<file path="config.mk">
export PLATFORM = asap7
export DESIGN_NAME = spi_io_ctrl
export DESIGN_NICKNAME = d
export VERILOG_FILES = /design/src/rtl/spi_io_ctrl.sv
export SDC_FILE = /design/constraint.sdc
export NUM_CORES = 1
export LEC_CHECK = 0
export BUFFER_PORTS_ARGS = -buffer_cell BUFx2_ASAP7_75t_R
export CAP_MARGIN = 0
export CORE_AREA = 3 3 9.9 10.1
export CORNER = TC
export CTS_CLUSTER_SIZE = 10
export DETAILED_ROUTE_END_ITERATION = 10
export DIE_AREA = 0 0 12.9 13.1
export HOLD_SLACK_MARGIN = 3.0
export PLACE_DENSITY = 0.82
export SLEW_MARGIN = 20
export SYNTH_ARGS = -nofsm -noshare
export SYNTH_HDL_FRONTEND = slang
export SYNTH_SLANG_ARGS = --single-unit
</file>
<file path="constraint.sdc">
# times in ps, capacitances in fF
create_clock -name clk -period 716 [get_ports clk]
set_input_delay 0 -clock clk [delete_from_list [all_inputs] [get_ports clk]]
set_output_delay 0 -clock clk [all_outputs]
set_load 5 [all_outputs]
</file>
<file path="src/rtl/spi_io_ctrl.sv">
// CPU-side sequencer for the SPI interface: turns a one-cycle I/O request
// into the read/send/driver-select handshake and stalls the CPU meanwhile.
module spi_io_ctrl #(
    parameter int DATA_W    = 8,
    parameter int ADDR_W    = 4,
    parameter int TIMEOUT   = 32,
    parameter int TIMEOUT_W = $clog2(TIMEOUT) + 1
) (
    input  logic              clk,
    input  logic              rst,
    input  logic              cpu_req_in,
    input  logic              cpu_we_in,
    input  logic              cpu_ext_in,
    input  logic [DATA_W-1:0] cpu_wdata_in,
    output logic              cpu_busy_out,
    output logic              cpu_done_out,
    output logic              cpu_err_out,
    output logic [DATA_W-1:0] cpu_rdata_out,
    output logic [ADDR_W-1:0] ext_addr_out,
    output logic              spi_read_out,
    output logic              spi_send_out,
    output logic              spi_driver_io_out,
    output logic [DATA_W-1:0] spi_wdata_out,
    input  logic              spi_ready_in,
    input  logic [DATA_W-1:0] spi_rdata_in,
    input  logic [ADDR_W-1:0] spi_addr_in
);

    typedef enum logic [2:0] {
        IDLE, LAUNCH, WAIT, DONE, ERR
    } state_t;

    localparam logic [TIMEOUT_W-1:0] WDOG_LAST = TIMEOUT_W'(TIMEOUT - 1);

    state_t              state_q;
    logic                we_q;
    logic                ext_q;
    logic [DATA_W-1:0]   wdata_q;
    logic [TIMEOUT_W-1:0] wdog_q;
    logic [TIMEOUT_W-1:0] wdog_d;
    logic                busy_q;
    logic                done_q;
    logic                err_q;
    logic                send_q;
    logic                read_q;
    logic [DATA_W-1:0]   rdata_q;
    logic [ADDR_W-1:0]   addr_q;

    // Saturating so a stuck count can never wrap back below the limit
    assign wdog_d = (wdog_q == '1) ? wdog_q : wdog_q + 1'b1;

    always_ff @(posedge clk) begin
        if (rst) begin
            state_q <= IDLE;
            we_q    <= 1'b0;
            ext_q   <= 1'b0;
            wdata_q <= '0;
            wdog_q  <= '0;
            busy_q  <= 1'b0;
            done_q  <= 1'b0;
            err_q   <= 1'b0;
            send_q  <= 1'b0;
            read_q  <= 1'b0;
            rdata_q <= '0;
            addr_q  <= '0;
        end else begin
            unique case (state_q)
                IDLE: begin
                    if (cpu_req_in) begin
                        we_q    <= cpu_we_in;
                        ext_q   <= cpu_ext_in;
                        wdata_q <= cpu_wdata_in;
                        busy_q  <= 1'b1;
                        send_q  <= cpu_we_in;
                        read_q  <= ~cpu_we_in;
                        state_q <= LAUNCH;
                    end
                end
                LAUNCH: begin
                    wdog_q  <= '0;
                    send_q  <= 1'b0;
                    state_q <= WAIT;
                end
                WAIT: begin
                    wdog_q <= wdog_d;
                    if (spi_ready_in) begin
                        if (!we_q) rdata_q <= spi_rdata_in;
                        if (ext_q) addr_q <= spi_addr_in;
                        busy_q  <= 1'b0;
                        read_q  <= 1'b0;
                        done_q  <= 1'b1;
                        state_q <= DONE;
                    end else if (wdog_q == WDOG_LAST) begin
                        busy_q  <= 1'b0;
                        read_q  <= 1'b0;
                        done_q  <= 1'b1;
                        err_q   <= 1'b1;
                        state_q <= ERR;
                    end
                end
                DONE, ERR: begin
                    done_q  <= 1'b0;
                    err_q   <= 1'b0;
                    state_q <= IDLE;
                end
                default: state_q <= IDLE;
            endcase
        end
    end

    // busy_q covers LAUNCH/WAIT; the request cycle itself stalls combinationally
    assign cpu_busy_out      = busy_q | ((state_q == IDLE) & cpu_req_in);
    assign cpu_done_out      = done_q;
    assign cpu_err_out       = err_q;
    assign cpu_rdata_out     = rdata_q;
    assign ext_addr_out      = addr_q;
    assign spi_send_out      = send_q;
    assign spi_read_out      = read_q;
    assign spi_driver_io_out = busy_q & ext_q;
    assign spi_wdata_out     = busy_q ? wdata_q : '0;

endmodule
</file>
# Word-level counts from Yosys, hierarchy flattened
# Index checks and enable logic that the tools add are counted.
# word_totals
regBits	36
input_bits	26
out_inout_bits	26
word_cells	64
# classes
addsub	1
n_eq_ne	11
mux	20
bitwise	5
n_reduce_logical	15
# op_table
operator	count
6-bit one-hot mux with 2 select lines	1
3-bit AND reduction	4
1-bit one-hot mux with 2 select lines	5
2-bit AND reduction	5
3-bit two-way mux	3
3-bit one-hot mux with 3 select lines	1
1-bit two-way mux	8
8-bit two-way mux	1
2-bit inequality test (second input constant)	4
2-bit nonzero test	4
6-bit by 1-bit adder with 6-bit output (second input constant)	1
3-bit by 2-bit equality test with 1-bit output (second input constant)	2
6-bit by 5-bit equality test with 1-bit output (second input constant)	1
6-bit equality test (second input constant)	1
6-bit two-way mux	1
3-bit by 1-bit equality test with 1-bit output (second input constant)	1
3-bit equality test (second input constant)	1
3-bit logical NOT	1
3-bit inequality test (second input constant)	1
1-bit bitwise AND	2
1-bit inverter	2
2-bit OR reduction	1
1-bit bitwise OR	1

# Logic depth before layout (Yosys ltp)
# depth
word_depth	4
depth_mapped	7
depth_no_buf	4

# Worst setup path before layout
# Ideal clock, no wire load.
# synth_path
kind	register to register
startpoint	register wdog_q[0]
endpoint	register wdog_q[4]
setup_time_ps	21.5
t_arrival_ps	224.2
t_required_ps	694.5
path_slack_ps	470.3
path_stages_with_launch	5
n_path_buf	0
synth_period_minus_slack_ps	245.7
path_cell_list	DFFHQNx1 > OR3x1 > OR5x1 > OA211x2 > OAI22x1
# synth_via
elab_chain_len	3
word_cells_on_any_way	6
classes_between	add/sub: 1; eq/ne: 2; mux: 2; reduce/logical: 1
# synth_lines
item	line	rtl
start, declared	39	logic [TIMEOUT_W-1:0] wdog_q;
start signal, assigned	85	wdog_q <= wdog_d;
6-bit by 1-bit adder with 6-bit output or 6-bit equality test (tied branches)	50	assign wdog_d = (wdog_q == '1) ? wdog_q : wdog_q + 1'b1;
6-bit two-way mux or 2-bit inequality test (tied branches)	-	
6-bit one-hot mux with 2 select lines or 2-bit AND reduction (tied branches)	-	
# Several ways; a longest one is shown, not always the timed one. The select of a mux whose other input is x is not followed.
# A chain may end at the register's enable or synchronous reset.

# Worst setup path after layout
# layout_path
startpoint	register state_q[1]
endpoint	output cpu_busy_out
# layout_via
elab_chain_len	3
# layout_lines
item	line	rtl
start, declared	35	state_t state_q;
start signal, assigned	54	state_q <= IDLE;
start signal, assigned	76	state_q <= LAUNCH;
start signal, assigned	82	state_q <= WAIT;
3-bit logical NOT	112	assign cpu_busy_out = busy_q | ((state_q == IDLE) & cpu_req_in);
1-bit bitwise AND	112	
1-bit bitwise OR	112	
end, declared	15	output logic cpu_busy_out,
# No other way between the ends.

==> insert_results.sql <==
INSERT INTO impl_metrics (metric_group, metric, value, unit) VALUES
('route', 'total_via_count_after_detailed_routing', '2025', ''),
('global_route', 'first_pass_grt_wire_length', '942', 'um'),
('clock_network', 'tritoncts_clock_tree', 'done', ''),
('synth', 'synth-async-reset-ratio', '0', ''),
('timing', 'timing.slew.headroom', '0.415', ''),
('synth', 'syn_nets', '226', ''),
('timing', 'grt_setup_unrepaired', 'false', ''),
('placed_design', 'hpwlAfterDp', '443', 'um'),
('route', 'detail_route.wl_per_cell', '1.75', 'um'),
('route', 'first_pass_drt_iterations', '3', ''),
('clock_network', 'numClockSinks', '36', ''),
('power_and_ir_drop', 'switching_share', '0.284', ''),
('cells_and_area', 'num-nets-final', '325', ''),
('timing', 'setup_viol', '0', ''),
('power_and_ir_drop', 'power_frac_comb', '0.214', ''),
('power_and_ir_drop', 'report.power.total', '0.124', 'mW'),
('power_and_ir_drop', 'clock_power_share', '0.250', ''),
('timing', 'max_freq', '2880', 'MHz'),
('route', 'antenna_left', '0', ''),
('timing', 'maxSlewViolCount', '0', ''),
('clock_network', 'post_cts_hold_buffer_count', '54', ''),
('clock_network', 'insertion_delay_of_the_later_clocked_pin_in_the_worst_skew_pair', '52', 'ps'),
('status', 'status', 'finished, final reports clean', ''),
('clock_network', 'cts-buffers-inserted', '5', ''),
('worst_setup_path', 'ff2ff_setup_slack', '407', 'ps'),
('worst_setup_path', 'critical_path.slowest_cell', 'DFFHQNx1_ASAP7_75t_R', ''),
('clock_network', 'root_buffer', 'BUFx2_ASAP7_75t_R', ''),
('cells_and_area', 'share_of_final_layout_standard_cells_stronger_than_drive_strength_1', '0.515', ''),
('die', 'core-area', '46.3', 'um2'),
('synth', 'yosys_register_bits', '36', ''),
('clock_network', 'post_cts_resized', '0', ''),
('worst_hold_path', 'holdPathStages', '4', ''),
('synth', 'seq_area_frac_synth', '0.415', ''),
('worst_setup_path', 'worst_reg_to_reg_path_cell_count', '3', ''),
('synth', 'synthesized_cell_area', '25.3', 'um2'),
('power_and_ir_drop', 'p_seq_frac', '0.536', ''),
('placed_design', 'finalWeightedCongestion', '0.505', ''),
('timing', 'timing_hold_violations_final', '0', ''),
('timing', 'totalNegativeSetupSlack', '0', 'ps'),
('job', 'max-cap-violations', '0', ''),
('power_and_ir_drop', 'pleak', '30.1', 'nW'),
('die', 'die_y', '13.1', 'um'),
('worst_setup_path', 'cp-start-kind', 'flip-flop', ''),
('worst_hold_path', 'holdCritPathClass', 'input pin to flip-flop', ''),
('worst_hold_path', 'worstHoldStart', 'cpu_req_in', ''),
('die', 'start_util', '0.546', ''),
('power_and_ir_drop', 'cellPowerDensity', '3670', 'nW/um2'),
('cells_and_area', 'filler_cell_count', '243', ''),
('cells_and_area', 'diodes', '0', ''),
('placed_design', 'place_inst', '288', ''),
('cells_and_area', 'syn_to_final_growth', '33.9', '%'),
('cells_and_area', 'final_common_cell', 'BUFx2_ASAP7_75t_R', ''),
('synth', 'dominant_combinational_cell_family_by_area_after_synthesis', 'simple AND/OR/NAND/NOR gates', ''),
('clock_network', 'clock_tree.buffer_depth', '2', ''),
('worst_setup_path', 'worstSetupEndpointType', 'primary output', ''),
('synth', 'synthesis.yosys.warnings', '1', ''),
('cells_and_area', 'final_instance_area', '33.9', 'um2'),
('clock_network', 'cts.htree.levels', '2', ''),
('global_route', 'grt_start_max_net_pins', '26', ''),
('die', 'die_w', '12.9', 'um'),
('route', 'totalWireLength', '612', 'um'),
('global_route', 'gr-total-overflow', '0', ''),
('worst_setup_path', 'path_type_of_the_worst_setup_path', 'flip-flop to primary output', ''),
('worst_setup_path', 'r2r_end', 'wdata_q[7]$_SDFFE_PP0P_', ''),
('synth', 'postSynth.topFlopCell', 'DFFHQNx1_ASAP7_75t_R', ''),
('synth', 'cell_count_after_synthesis', '200', ''),
('worst_setup_path', 'worst-endpoint-required', '716', 'ps'),
('worst_setup_path', 'library_cell_appearing_most_often_on_the_critical_path', 'NAND2x1_ASAP7_75t_R', ''),
('cells_and_area', 'layout.cells.non_filler', '349', ''),
('route', 'first_iter_violations', '51', ''),
('power_and_ir_drop', 'switching_power', '0.0353', 'mW');
==> worst max-delay path: cells and delay by family, from the launching register on <==
family	cells	cell delay (ps)
buffers and inverters	1	34
flip-flops	1	103
AND/OR/NAND/NOR	3	154
==> synthesized netlist by cell type (all sizes together) (4+ instances only) <==
cell type / number / area [um2]
DFFHQN: 36 / 10.5
OA211: 25 / 2.92
OAI22: 4 / 0.583
OR4: 5 / 0.525
AOI21: 6 / 0.700
NOR2: 14 / 1.22
NAND2: 27 / 2.42
BUF: 13 / 1.14
OR2: 7 / 0.612
INV: 28 / 1.22
OR3: 8 / 0.700
AND3: 6 / 0.525
AND2: 4 / 0.350
AO21: 7 / 0.612
==> worst max path at each step <==
stage	start	to	slack [ps]	cells past startpoint
2_1_floorplan	wdog_q[0]$_SDFFE_PP0P_	wdog_q[4]$_SDFFE_PP0P_	470	4
3_3_place_gp	state_q[1]$_SDFFE_PP0P_	wdata_q[4]$_SDFFE_PP0P_	414	3
3_5_place_dp	state_q[1]$_SDFFE_PP0P_	wdata_q[7]$_SDFFE_PP0P_	409	3
4_1_cts	state_q[1]$_SDFFE_PP0P_	cpu_busy_out	366	4
5_1_grt	state_q[1]$_SDFFE_PP0P_	cpu_busy_out	353	4
6_report	state_q[1]$_SDFFE_PP0P_	cpu_busy_out	369	4
==> final cells by class <==
cell class / instances / area (um2) / area share
clock buffers: 7 / 0.598 / 0.0176
inverters: 28 / 1.22 / 0.0362
multi-input cells: 123 / 12.4 / 0.367
flip-flops and latches: 36 / 10.5 / 0.310
well taps: 50 / 1.46 / 0.0430
repair buffers: 105 / 7.65 / 0.226
==> through the flow <==
step	setup WS (ps)	util	hold WS (ps)
final	369	0.732	8.89
after global routing	353	0.732	5.40
after CTS	366	0.732	7.11
after detailed placement	409	0.634	32.1
after global placement	414	0.634	31.6
after floorplan	470	-	9.91
==> flip-flops by register name (all words and copies together) (netlist names) <==
name           flops
wdata_q            8
cpu_rdata_out      8
ext_q              1
wdog_q             6
we_q               1
cpu_done_out       1
spi_send_out       1
spi_read_out       1
cpu_err_out        1
busy_q             1
ext_addr_out       4
state_q            3
==> power by group through the flow <==
stage                     Clock [mW]  Sequential, mW  Combinational, mW
after floorplan                    0          0.0677             0.0181
after global placement             0          0.0692             0.0213
after detailed placement           0          0.0692             0.0216
after CTS                     0.0314          0.0666             0.0266
after global routing          0.0332          0.0668             0.0278
final                         0.0311          0.0666             0.0265
==> layer usage <==
layer	track usage	up-vias	wire length, um
M3	0.0828	119	271
M1	-	869	-
M6	0	0	0
M7	0	-	0
M2	0.0881	1009	224
M4	0.0252	28	75
M5	0.0197	0	40
==> cells by family (layout without fill, tap and decap cells) <==
kind of cell,count (synthesis),in the layout
AO/OA/AOI/OAI,47,47
XOR/XNOR,1,1
buffers and inverters,41,140
flip-flops,36,36
AND/OR/NAND/NOR,75,75
(Power assumes the default switching activity.)
